<file path="config.mk">
export PLATFORM = asap7
export DESIGN_NAME = branch_resolve_predictor
export DESIGN_NICKNAME = d
export VERILOG_FILES = /design/src/rtl/branch_resolve_predictor.sv
export SDC_FILE = /design/constraint.sdc
export NUM_CORES = 1
export LEC_CHECK = 0
export ABC_AREA = 1
export BUFFER_PORTS_ARGS = -buffer_cell BUFx4_ASAP7_75t_R
export CAP_MARGIN = 20
export CORE_MARGIN = 1
export CORE_UTILIZATION = 50
export CORNER = TC
export DETAILED_ROUTE_END_ITERATION = 10
export PLACE_DENSITY = 0.87
export SLEW_MARGIN = 20
export SYNTH_ARGS = -nofsm -noshare
export SYNTH_HDL_FRONTEND = slang
export SYNTH_SLANG_ARGS = --single-unit
</file>
<file path="constraint.sdc">
# times in ps, capacitances in fF
create_clock -name clk -period 420 [get_ports clk]
set_clock_uncertainty 20 [all_clocks]
set_input_delay 42 -clock clk [delete_from_list [all_inputs] [get_ports clk]]
set_output_delay 42 -clock clk [all_outputs]
set_load 5 [all_outputs]
</file>
<file path="src/rtl/branch_resolve_predictor.sv">
// Branch predictor and resolver spanning the ID/EX boundary: a PC-indexed table of
// 2-bit saturating counters, same-cycle mispredict flush, and resolve statistics.
module branch_resolve_predictor #(
    parameter int ENTRIES = 16,
    parameter int IDX_W   = 4
) (
    input  logic        clk,
    input  logic        reset,
    input  logic [31:0] pc_d,
    input  logic        branch_d,
    output logic        predict_o,
    input  logic        branch_e,
    input  logic        branch_predict_e,
    input  logic [31:0] pc_e,
    input  logic [31:0] rs1_e,
    input  logic [31:0] rs2_e,
    input  logic [31:0] pc_notchosen_e,
    output logic        flush_o,
    output logic [31:0] redirect_pc_o,
    input  logic        stat_clr,
    output logic [31:0] branch_cnt_o,
    output logic [31:0] mispredict_cnt_o
);

    logic [1:0]       table_r [ENTRIES];
    logic [IDX_W-1:0] idx_d_s;
    logic [IDX_W-1:0] idx_e_s;
    logic             taken_s;
    logic             mispredict_s;
    logic [31:0]      branch_cnt_r;
    logic [31:0]      mispredict_cnt_r;

    // Saturating step of a 2-bit counter toward taken (up) or not-taken (down).
    function automatic logic [1:0] ctr_next(input logic [1:0] ctr, input logic taken);
        logic [1:0] nxt;
        if (taken) begin
            if (ctr == 2'b11) begin
                nxt = 2'b11;
            end else begin
                nxt = ctr + 2'b01;
            end
        end else begin
            if (ctr == 2'b00) begin
                nxt = 2'b00;
            end else begin
                nxt = ctr - 2'b01;
            end
        end
        return nxt;
    endfunction

    // Lookup and resolve are combinational so the flush lands on the same edge.
    always_comb begin
        idx_d_s       = pc_d[IDX_W+1:2];
        idx_e_s       = pc_e[IDX_W+1:2];
        taken_s       = (rs1_e == rs2_e);
        mispredict_s  = branch_e & (taken_s != branch_predict_e);
        predict_o     = branch_d & table_r[idx_d_s][1];
        flush_o       = mispredict_s;
        redirect_pc_o = pc_notchosen_e;
    end

    // History table: reset to weak-taken, trained by every resolved branch.
    always_ff @(posedge clk or negedge reset) begin
        if (!reset) begin
            for (int i = 0; i < ENTRIES; i++) begin
                table_r[i] <= 2'b10;
            end
        end else if (branch_e) begin
            table_r[idx_e_s] <= ctr_next(table_r[idx_e_s], taken_s);
        end
    end

    // Performance counters; clear wins over a same-cycle increment, both wrap.
    always_ff @(posedge clk or negedge reset) begin
        if (!reset) begin
            branch_cnt_r     <= 32'd0;
            mispredict_cnt_r <= 32'd0;
        end else if (stat_clr) begin
            branch_cnt_r     <= 32'd0;
            mispredict_cnt_r <= 32'd0;
        end else begin
            branch_cnt_r     <= branch_cnt_r + {31'd0, branch_e};
            mispredict_cnt_r <= mispredict_cnt_r + {31'd0, mispredict_s};
        end
    end

    assign branch_cnt_o     = branch_cnt_r;
    assign mispredict_cnt_o = mispredict_cnt_r;

endmodule

</file>
==> key figures, run 1 <==
Outcome
  – Status: complete, no violations

Cells and area
  – Synthesis-to-finish area growth: 20.4%
  – Fill cells: about 1000
  – Nets: 1156
  – Ant. Diodes: 0
  – Multi-input gate area: approximately 53 um^2
  – Core Util, Final: 61.7%
  – Layout cell share with drive strength beyond 1: 29.3%
  – Storage cell area: 36.4 um^2

Critical path
  – R2r endpoint: branch_cnt_o[27]
  – Launching point of the worst reg2reg path: branch_cnt_o[0]
  – R2R setup slack: 41 ps
  – Slowest stage cell, crit path: DFFASRHQNx1
  – Worst Setup SP: branch_cnt_o[0]
  – Worst setup EP type: flip-flop
  – Worst setup path endpoint: branch_cnt_o[27]
  – Critical path arrival: roughly 410 ps
  – Crit Path Max Fanout: 6
  – Crit-path max cell delay: ~74 ps
  – Cells on worst reg2reg path: 13
  – Worst Setup Path Type: flip-flop to flip-flop
  – Critical path required time: 450 ps
  – Crit start category: flip-flop
  – Cell chain of the critical path: NOR2x2 -> NAND2x2 -> NOR2x1 -> AND3x2 -> NAND2x2 -> NOR2x2 -> AND2x4 -> NAND2x1 -> NOR2x1 -> AND2x2 -> NAND2x1 -> OAI21x1 -> AOI21x1

Yosys
  – Post-Syn Instances: 780
  – Post-synth top area cell: DFFASRHQNx1
  – Count leader, synth: INVx1
  – Sequential element share of the synthesized area: 36.7%
  – Commonest cells post-synth: INVx1, DFFASRHQNx1, NAND2x1
  – Post-Syn Area: 99.2 um^2
  – FFs w/ async S/R, synth: between 90% and 100%
  – Yosys synthesis warning count: 1
  – Share of the synthesized area in the top cell type: 36.7%
  – Synth top area cells: DFFASRHQNx1, NAND2x1, NOR2x1
  – FF+latch count, synth: 96
  – Main synth FF type: DFFASRHQNx1
  – Syn Area/Cell: roughly 0.13 um^2
  – Synth cell types: 39

Die
  – Die area: around 260 um^2
  – Cell Rows: between 50 and 60
  – IO Pins: 264
  – Die Y: 16.1 um
  – Die Wd: 16.1 um
  – Core footprint: 193 um^2
  – Starting Density: between 50 and 60%

Timing
  – Setup Total Neg Slack: 0 ps
  – Fin crit period: approximately 380 ps
  – Worst slew margin relative to its limit: 55.1%
  – RSZ-0062 raised after global routing: no
  – Tightest Pin Transition: 144 ps
  – Max Slew Vio Count: 0
  – Final setup fails: 0
  – Fmax: 2640 MHz
  – Final Hold Fails: 0
  – Final worst-path cycle share: 90.2%

Place
  – Post-DP HPWL: ~1.6 mm
  – PortBufs: 143
  – Final GP Congestion: 0.574

Power and ir drop
  – Switching Fraction: 36.4%
  – Leakage: 0.0916 uW
  – Net Sw Power: 186 uW
  – Power Dens Cells: between 4000 and 5000 nW/um^2
  – Int Pwr: 325 uW
  – Clk network pwr share: roughly 28%
  – Comb power frac: between 20% and 30%
  – VDD IR-drop max: 1.62 mV
  – Sequential Power Share: 43.5%

Hold path
  – HP Class: input port to flip-flop
  – Hold Crit Depth: 4

GRT
  – Total congestion overflow: 0
  – Number of global-route vias before repair: 6865
  – Largest net degree at the start of global routing: between 50 and 60
  – Global Route Usage Sum: 9.43%
  – First-pass GRT wire length: approximately 3.2 mm

Clock tree
  – Register clock-pin slew on the reported worst setup and hold paths: 28 ps
  – Clock H-tree levels: 3
  – CTS tree: built
  – Cts hold-fix bufs: 5
  – Clk Latency, worst-skew pair: ~68 ps
  – Setup bufs post-CTS: 0
  – Clock Sinks: 96
  – Clock buffer depth: 2
  – Gates resized, CTS repair: 0
  – Clock Root Buffer: BUFx4
  – TritonCTS Buffers: 9

Drt
  – Wirelength per Cell: 1.79 um
  – Routed WL: about 2 mm
  – Initial DRC count: approximately 140
  – Number of vias per cell: approximately 6.5
  – Via Count: approximately 7100
  – Antenna Violating Nets Remaining: 0
  – DRC viols: 0
  – DR pass1 iterations: 4

Flow run
  – Max_cap viols: 0
## worst min path at each step
stage	start	endpoint	slack (ps)
floorplan	reset	table_r[11]	-5
detailed placement	branch_cnt_o[20]	branch_cnt_o[20]	39
CTS	branch_predict_e	mispredict_cnt_o[0]	7
finish	branch_predict_e	mispredict_cnt_o[0]	10
global placement	branch_cnt_o[20]	branch_cnt_o[20]	37
global route	branch_predict_e	mispredict_cnt_o[0]	7
## flip-flops by register name, summed over array words and instances, names as in the netlist
| signal | cells |
|---|---|
| branch_cnt_o | 32 |
| mispredict_cnt_o | 32 |
| table_r | 32 |
## critical path, delay by kind of cell, from the launching register on
kind | cells | cell delay [ps]
flip-flops | 1 | 74
AND/OR/NAND/NOR | 11 | 237
AO/OA/AOI/OAI | 2 | 29
## cell families after synthesis
logic type | count (synthesis) | synth area share, %
AO/OA/AOI/OAI | 138 | 14.4
XOR/XNOR | 41 | 7.10
adder cells (fa/ha/maj) | 2 | 0.265
buffers and inverters | 189 | 10.1
flip-flops | 96 | 36.7
other | 1 | 0.0441
AND/OR/NAND/NOR | 313 | 31.3
## area by class of cell
cell class	instances	area share, %
Clock buffer	9	0.769
Tie cell	96	3.52
Clock inverter	6	0.464
Tap cell	102	2.49
Timing Repair Buffer	152	12.9
Sequential cell	96	30.5
Inverter	141	5.26
Multi-Input combinational cell	494	44.1
## per-stage QoR
| step | instance area [um^2] | power (uW) | cells | worst slack, ps | hold slack (ps) |
|---|---|---|---|---|---|
| 2_1_floorplan | 103 | 348 | 875 | 53.0 | -4.67 |
| 3_3_place_gp | 118 | 372 | 1076 | 29.3 | 37.5 |
| 3_5_place_dp | 118 | 374 | 1076 | 23.5 | 38.7 |
| 4_1_cts | 119 | 514 | 1096 | 39.2 | 7.32 |
| 5_1_grt | 119 | 530 | 1096 | 26.0 | 7.38 |
| 6_report | 119 | 511 | 1096 | 41.3 | 10.3 |
## layout by cell type (no fill, tap or decap), types with 7 or more instances in the layout
cell and n:
NOR2x2 7, DFFASRHQNx1 96, XOR2x1 32, AO21x1 44, NOR3x1 8, AOI21x1 18
OA21x2 48, BUFx4 152, AND3x1 51, XOR2x2 9, NAND2x2 9, NAND2x1 79
AND2x2 27, OAI21x1 18, AND4x1 14, NOR2x1 73, OR3x1 13, INVx1 135
TIEHIx1 96, NAND3x1 10
## metal layers
layer  up-vias  GRT usage [%]  routed length, um
M4         132           3.39                250
M2        3793           20.7                684
M7           -              0                  0
M5          12           3.44                 82
M1        2718              -                  -
M3         477           18.6                944
M6           0          0.122                  1
## power groups by stage
stage               sequential [uW]  combinational (uW)  clock, uW
floorplan                       226                 122          0
global placement                228                 144          0
detailed placement              228                 145          0
CTS                             222                 147        145
global route                    224                 154        152
finish                          222                 147        142
Power figures use the tool's default switching activity.
==> run 2, diff against run 1 <==
- HOLD_SLACK_MARGIN: unset -> 15.0
==> run 2 against run 1 <==
Wire length up 0.66%. Total power up 0.16%. Clock-buffer cell count unchanged. Critical path type unchanged. Critical endpoint unchanged.
==> key figures, run 2 (same netlist as run 1, synthesis figures left out) <==
Outcome
  – Status: complete, no violations

Timing
  – Hold_ws: 27.0 ps (+16.7 ps)
  – Tightest Pin Transition: 207 ps (+63.6 ps)
  – RSZ-0062 raised after global routing: no
  – Final WS setup: 41.1 ps (-0.154 ps)
  – Final worst-path cycle share: 90.2% (about the same)
  – Final setup fails: 0 (unchanged)
  – Setup Total Neg Slack: 0 ps (unchanged)
  – Worst slew margin relative to its limit: 35.3% (-20 points)
  – Final Hold Fails: 0 (unchanged)
  – Max Slew Vio Count: 0 (unchanged)
  – Fmax: 2640 MHz (about the same)
  – Fin crit period: 379 ps (+0.154 ps)

Cells and area
  – Commonest non-fill, non-tap cell in the layout: BUFx4
  – Layout cell share with drive strength beyond 1: 29.7% (+0.42 points)
  – Ant. Diodes: 0 (unchanged)
  – Multi-input gate area: 52.7 um^2 (unchanged)
  – Synthesis-to-finish area growth: 20.8%
  – Nets: 1162 (+0.52%)
  – Fill cells: 1010 (-0.79%)
  – Storage cell area: 36.4 um^2 (unchanged)
  – Most frequent cells in the layout: BUFx4, INVx1, DFFASRHQNx1, TIEHIx1, NAND2x1

Die
  – Starting Density: 51.3% (unchanged)
  – Die area: 259 um^2 (unchanged)
  – Core footprint: 193 um^2 (unchanged)
  – Cell Rows: 51 (unchanged)
  – IO Pins: 264 (unchanged)
  – Die Y: 16.1 um (unchanged)
  – Die Wd: 16.1 um (unchanged)

Flow run
  – Max_cap viols: 0 (unchanged)

Drt
  – Antenna Violating Nets Remaining: 0 (unchanged)
  – Wirelength per Cell: 1.79 um (+0.11%)
  – Initial DRC count: 114 (-16%)
  – Number of vias per cell: 6.51 (about the same)
  – DRC viols: 0 (unchanged)
  – DR pass1 iterations: 4 (unchanged)
  – Via Count: 7170 (+0.53%)
  – Routed WL: 1.98 mm (+0.66%)

Clock tree
  – CTS tree: built
  – Register clock-pin slew on the reported worst setup and hold paths: 28 ps (about the same)
  – Setup bufs post-CTS: 0 (unchanged)
  – Clock Root Buffer: BUFx4
  – Clk Latency, worst-skew pair: 68 ps (about the same)
  – Clock buffer depth: 2 (unchanged)
  – Gates resized, CTS repair: 0 (unchanged)
  – TritonCTS Buffers: 9 (unchanged)
  – Clock H-tree levels: 3 (unchanged)
  – Clock Sinks: 96 (unchanged)
  – Cts hold-fix bufs: 11 (+6)

Hold path
  – Min-Delay Startpoint: branch_predict_e
  – Sink of the worst hold path: mispredict_cnt_o[0]
  – HP Class: input port to flip-flop
  – Hold Crit Depth: 5 (+1)

Critical path
  – Crit-path max cell delay: 74 ps (about the same)
  – Cells on worst reg2reg path: 13 (unchanged)
  – Worst Setup Path Type: flip-flop to flip-flop
  – Cell chain of the critical path: NOR2x2 -> NAND2x2 -> NOR2x1 -> AND3x2 -> NAND2x2 -> NOR2x2 -> AND2x4 -> NAND2x1 -> NOR2x1 -> AND2x2 -> NAND2x1 -> OAI21x1 -> AOI21x1
  – Crit Path Max Fanout: 6 (unchanged)
  – R2r endpoint: branch_cnt_o[27]
  – Slowest stage cell, crit path: DFFASRHQNx1
  – Critical path arrival: 409 ps (about the same)
  – Launching point of the worst reg2reg path: branch_cnt_o[0]
  – Worst setup EP type: flip-flop
  – Crit start category: flip-flop
  – R2R setup slack: 41 ps (about the same)
  – Critical path required time: 450 ps (about the same)

Place
  – PortBufs: 143 (unchanged)
  – Post-DP HPWL: 1.56 mm (unchanged)
  – Final GP Congestion: 0.574 (unchanged)
  – Worst slack, placed: 23.5 ps (unchanged)

Power and ir drop
  – Leakage: 0.0920 uW (+0.45%)
  – Power Dens Cells: 4280 nW/um^2 (-0.20%)
  – VDD IR-drop max: 1.63 mV (+0.95%)

GRT
  – Total congestion overflow: 0 (unchanged)
  – Global Route Usage Sum: 9.50% (+0.069 points)
  – Largest net degree at the start of global routing: 44 (-14%)
  – Number of global-route vias before repair: 6906 (+0.60%)
  – First-pass GRT wire length: 3.22 mm (+0.72%)
-- run 2: cell types whose count changed in the layout (fill, tap and decap cells not counted), sizes merged --
cell,before,now
BUF,161,167
-- run 2: layer usage --
metal	global-route usage [%]	wire, um	vias up
M7	0	0	-
M6	0.122	1	0
M1	-	-	2730
M2	20.8	686	3846
M3	18.9	957	450
M4	3.39	248	132
M5	3.30	81	12
-- run 2: power by group --
| group | internal [uW] | switching [uW] |
|---|---|---|
| sequential | 208 | 14.2 |
| clock | 46.5 | 95.4 |
| combinational | 71.2 | 76.6 |
-- run 2: area by class of cell --
class	instances	share of cell area, %
clock inverter	6	0.462
clock buffer	9	0.767
tap	102	2.48
timing repair buffer	158	13.2
tie	96	3.50
sequential	96	30.4
multi-input combinational	494	44.0
inverter	141	5.24
-- run 2: worst max path at each step --
stage,from,end,cells after the start
final,branch_cnt_o[0],branch_cnt_o[27],13
after global placement,rs2_e[1],mispredict_cnt_o[7],14
after CTS,branch_cnt_o[0],branch_cnt_o[27],13
after global routing,branch_cnt_o[0],branch_cnt_o[27],13
after floorplan,branch_cnt_o[0],branch_cnt_o[15],14
after detailed placement,rs1_e[25],mispredict_cnt_o[7],14
-- run 2: critical path, delay by kind of cell, from the launching register on --
family	cells	cell delay (ps)
AND/OR/NAND/NOR	11	237
AO/OA/AOI/OAI	2	29
flip-flops	1	74
-- run 2: per-stage QoR --
step | utilization [%] | cell area (um^2) | instances | total power [uW]
after floorplan | - | 103 | 875 | 348
after global placement | 60.8 | 118 | 1076 | 372
after CTS | 62.0 | 120 | 1102 | 515
after global routing | 62.0 | 120 | 1102 | 532
final | 62.0 | 120 | 1102 | 512
after detailed placement | 60.8 | 118 | 1076 | 374
==> run 3, diff against run 2 <==
- ABC_AREA: 1 -> 0
==> run 3 against run 2 <==
Die area down 2.7%. Clock-buffer cell count up 2. Critical path depth down 6. Hold slack worse by 6.4 ps. Sequential share of layout area up 0.27 points. Critical path type unchanged. Critical endpoint is now branch_cnt_o[30].
==> key figures, run 3 <==
Yosys
  – Sequential element share of the synthesized area: 37.9% (+1.2 points)
  – Main synth FF type: DFFASRHQNx1
  – Syn Area/Cell: 0.132 um^2 (+4.0%)
  – Post-Syn Area: 96.1 um^2 (-3.1%)
  – Synth cell types: 32 (-18%)
  – FF+latch count, synth: 96 (unchanged)
  – FFs w/ async S/R, synth: 100% (unchanged)
  – Count leader, synth: INVx1
  – Commonest cells post-synth: INVx1, DFFASRHQNx1, BUFx2
  – Post-Syn Instances: 727 (-6.8%)
  – Yosys synthesis warning count: 1 (unchanged)
  – Share of the synthesized area in the top cell type: 37.9% (+1.2 points)
  – Synth top area cells: DFFASRHQNx1, XNOR2x2, NAND2x1
  – Post-synth top area cell: DFFASRHQNx1

Clock tree
  – Clock H-tree levels: 3 (unchanged)
  – TritonCTS Buffers: 9 (unchanged)
  – Clock buffer depth: 2 (unchanged)
  – Gates resized, CTS repair: 0 (unchanged)
  – Clock Sinks: 96 (unchanged)
  – Clk Latency, worst-skew pair: 68 ps (about the same)
  – Clock Root Buffer: BUFx4
  – Register clock-pin slew on the reported worst setup and hold paths: 28 ps (about the same)
  – CTS tree: built

Power and ir drop
  – Overall Power: 569 uW (+11%)
  – Leakage: 0.0948 uW (+3.1%)
  – Clk network pwr share: 28.2% (+0.5 points)
  – Comb power frac: 30.1% (+1.2 points)
  – Net Sw Power: 194 uW (+4.4%)
  – Power Dens Cells: 4790 nW/um^2 (+12%)
  – Int Pwr: 374 uW (+15%)
  – VDD IR-drop max: 1.98 mV (+21%)
  – Switching Fraction: 34.2% (-2.2 points)
  – Sequential Power Share: 41.7% (-1.7 points)

Cells and area
  – Most frequent cells in the layout: BUFx4, INVx1, DFFASRHQNx1, TIEHIx1, NAND2x1
  – Synthesis-to-finish area growth: 23.6%
  – Fill cells: 947 (-6.2%)
  – Multi-input gate area: 51.2 um^2 (-2.8%)
  – Nets: 1119 (-3.7%)
  – Ant. Diodes: 0 (unchanged)
  – Commonest non-fill, non-tap cell in the layout: BUFx4
  – Layout cell share with drive strength beyond 1: 36.7% (+7.0 points)
  – Storage cell area: 36.4 um^2 (unchanged)

Critical path
  – CP Buf/Inv Count: 0 (unchanged)
  – Crit-path max cell delay: 65 ps (-9 ps)
  – Worst Setup Path Type: flip-flop to flip-flop
  – R2r endpoint: branch_cnt_o[30]
  – R2R setup slack: 19 ps (-22 ps)
  – Slowest stage cell, crit path: OR5x1
  – Critical path required time: 452 ps (+2 ps)
  – Launching point of the worst reg2reg path: branch_cnt_o[2]
  – Crit Path Max Fanout: 5 (-1)
  – Cell chain of the critical path: OR3x1 -> OR5x1 -> OR4x1 -> OR5x1 -> OR4x1 -> OAI21x1 -> AND3x2
  – Worst setup EP type: flip-flop
  – Cells on worst reg2reg path: 7 (-6)
  – Critical path arrival: 433 ps (+25 ps)
  – Crit start category: flip-flop
  – Worst Setup SP: branch_cnt_o[2]
  – Largest delay share family, worst path: simple AND/OR/NAND/NOR gates

GRT
  – First-pass GRT wire length: 3.25 mm (+0.96%)
  – Number of global-route vias before repair: 6898 (-0.12%)
  – Global Route Usage Sum: 9.96% (+0.47 points)
  – Total congestion overflow: 0 (unchanged)
  – Largest net degree at the start of global routing: 54 (+23%)

Drt
  – Number of vias per cell: 6.98 (+7.2%)
  – M4 wire length: 318 um (+28%)
  – Wirelength per Cell: 1.92 um (+7.3%)
  – Antenna Violating Nets Remaining: 0 (unchanged)
  – Routed WL: 2.04 mm (+3.2%)
  – Initial DRC count: 117 (+2.6%)
  – Via Count: 7395 (+3.1%)
  – DRC viols: 0 (unchanged)
  – Wl on M2: 676 um (-1.5%)
  – DR pass1 iterations: 4 (unchanged)
  – Routed wl M3: 972 um (+1.6%)

Timing
  – Final Hold Fails: 0 (unchanged)
  – Tightest Pin Transition: 143 ps (-63.7 ps)
  – Final WS setup: 18.7 ps (-22.4 ps)
  – Max Slew Vio Count: 0 (unchanged)
  – Fmax: 2490 MHz (-5.6%)
  – Fin crit period: 401 ps (+22.4 ps)
  – Worst slew margin relative to its limit: 55.2% (+20 points)
  – Final worst-path cycle share: 95.5% (+5.3 points)
  – RSZ-0062 raised after global routing: no
  – Setup Total Neg Slack: 0 ps (unchanged)
  – Hold_ws: 20.6 ps (-6.40 ps)
  – Final setup fails: 0 (unchanged)

Outcome
  – Status: complete, no violations

Place
  – Worst slack, placed: 21.0 ps (-2.54 ps)
  – Post-DP HPWL: 1.55 mm (-0.85%)
  – PortBufs: 143 (unchanged)
  – Final GP Congestion: 0.588 (+2.4%)

Die
  – IO Pins: 264 (unchanged)
  – Starting Density: 50.5% (-0.81 points)
  – Cell Rows: 51 (unchanged)
  – Die Wd: 15.9 um (-1.4%)
  – Die area: 252 um^2 (-2.7%)
  – Core footprint: 190 um^2 (-1.5%)
  – Die Y: 15.9 um (-1.4%)

Flow run
  – Max_cap viols: 0 (unchanged)

Hold path
  – Min-Delay Startpoint: pc_e[3]
  – Hold Crit Depth: 4 (-1)
  – Sink of the worst hold path: table_r[20]
  – HP Class: input port to flip-flop
-- run 3: changes by cell type after synthesis, sizes merged, moves of 25 or more --
| cell | previous run | this run |
|---|---|---|
| OR3 | 13 | 38 |
| XNOR2 | 0 | 47 |
| OR4 | 3 | 39 |
| NOR2 | 80 | 45 |
| NAND2 | 88 | 53 |
| INV | 141 | 102 |
| OA21 | 48 | 21 |
-- run 3: per-stage QoR --
step / utilization [%] / area (um^2) / cells
6_report: 62.4 / 119 / 1060
5_1_grt: 62.4 / 119 / 1060
4_1_cts: 62.1 / 118 / 1058
3_5_place_dp: 60.7 / 116 / 1030
3_3_place_gp: 60.7 / 116 / 1030
2_1_floorplan: - / 100 / 822
-- run 3: layout make-up --
class	instances	share of cell area, %
Tie cell	96	3.54
Multi-Input combinational cell	473	43.1
Clock inverter	5	0.381
Clock buffer	11	1.12
Inverter	102	3.76
Sequential cell	96	30.6
Tap cell	102	2.50
Timing Repair Buffer	175	14.9
-- run 3: kinds of logic after synthesis --
family                     after synthesis  share of synthesized area [%]
and+or+nand+nor                        281                           27.0
xor gates and xnor gates                64                           10.7
adders and majority gates                2                          0.273
other                                    1                         0.0455
buffers and inverters                  157                           8.81
AOI/OAI and AO/OA                      126                           15.3
DFF                                     96                           37.9
-- run 3: power by group through the flow --
stage	logic, uW	registers (uW)	clock network [uW]
floorplan	140	240	0
global placement	164	243	0
detailed placement	167	243	0
CTS	169	237	162
global route	180	239	170
finish	171	237	160
-- run 3: what timing repair did --
item / CTS / global route
hold buffers: 12 / 0
endpoints found under the hold margin: 79 / 0
setup buffers: 0 / 0
-- run 3: worst min-delay path, cell delays in order --
cell	delay (ps)
BUFx4	27
OR4x1	27
NAND2x1	10
OA21x2	16
-- run 3: worst max-delay path by stage --
stage	to	slack (ps)	depth (start not counted)
2_1_floorplan	branch_cnt_o[27]	7	7
3_3_place_gp	branch_cnt_o[27]	22	7
3_5_place_dp	branch_cnt_o[30]	21	7
4_1_cts	branch_cnt_o[26]	20	7
5_1_grt	branch_cnt_o[26]	8	7
6_report	branch_cnt_o[30]	19	7
-- run 3: metal layers --
| metal | part of all wire [%] | track usage [%] |
|---|---|---|
| M2 | 33 | 21.3 |
| M3 | 48 | 19.7 |
| M4 | 16 | 5.58 |
| M5 | 3.3 | 2.32 |
| M6 | 0.049 | 0.204 |
| M7 | 0 | 0 |
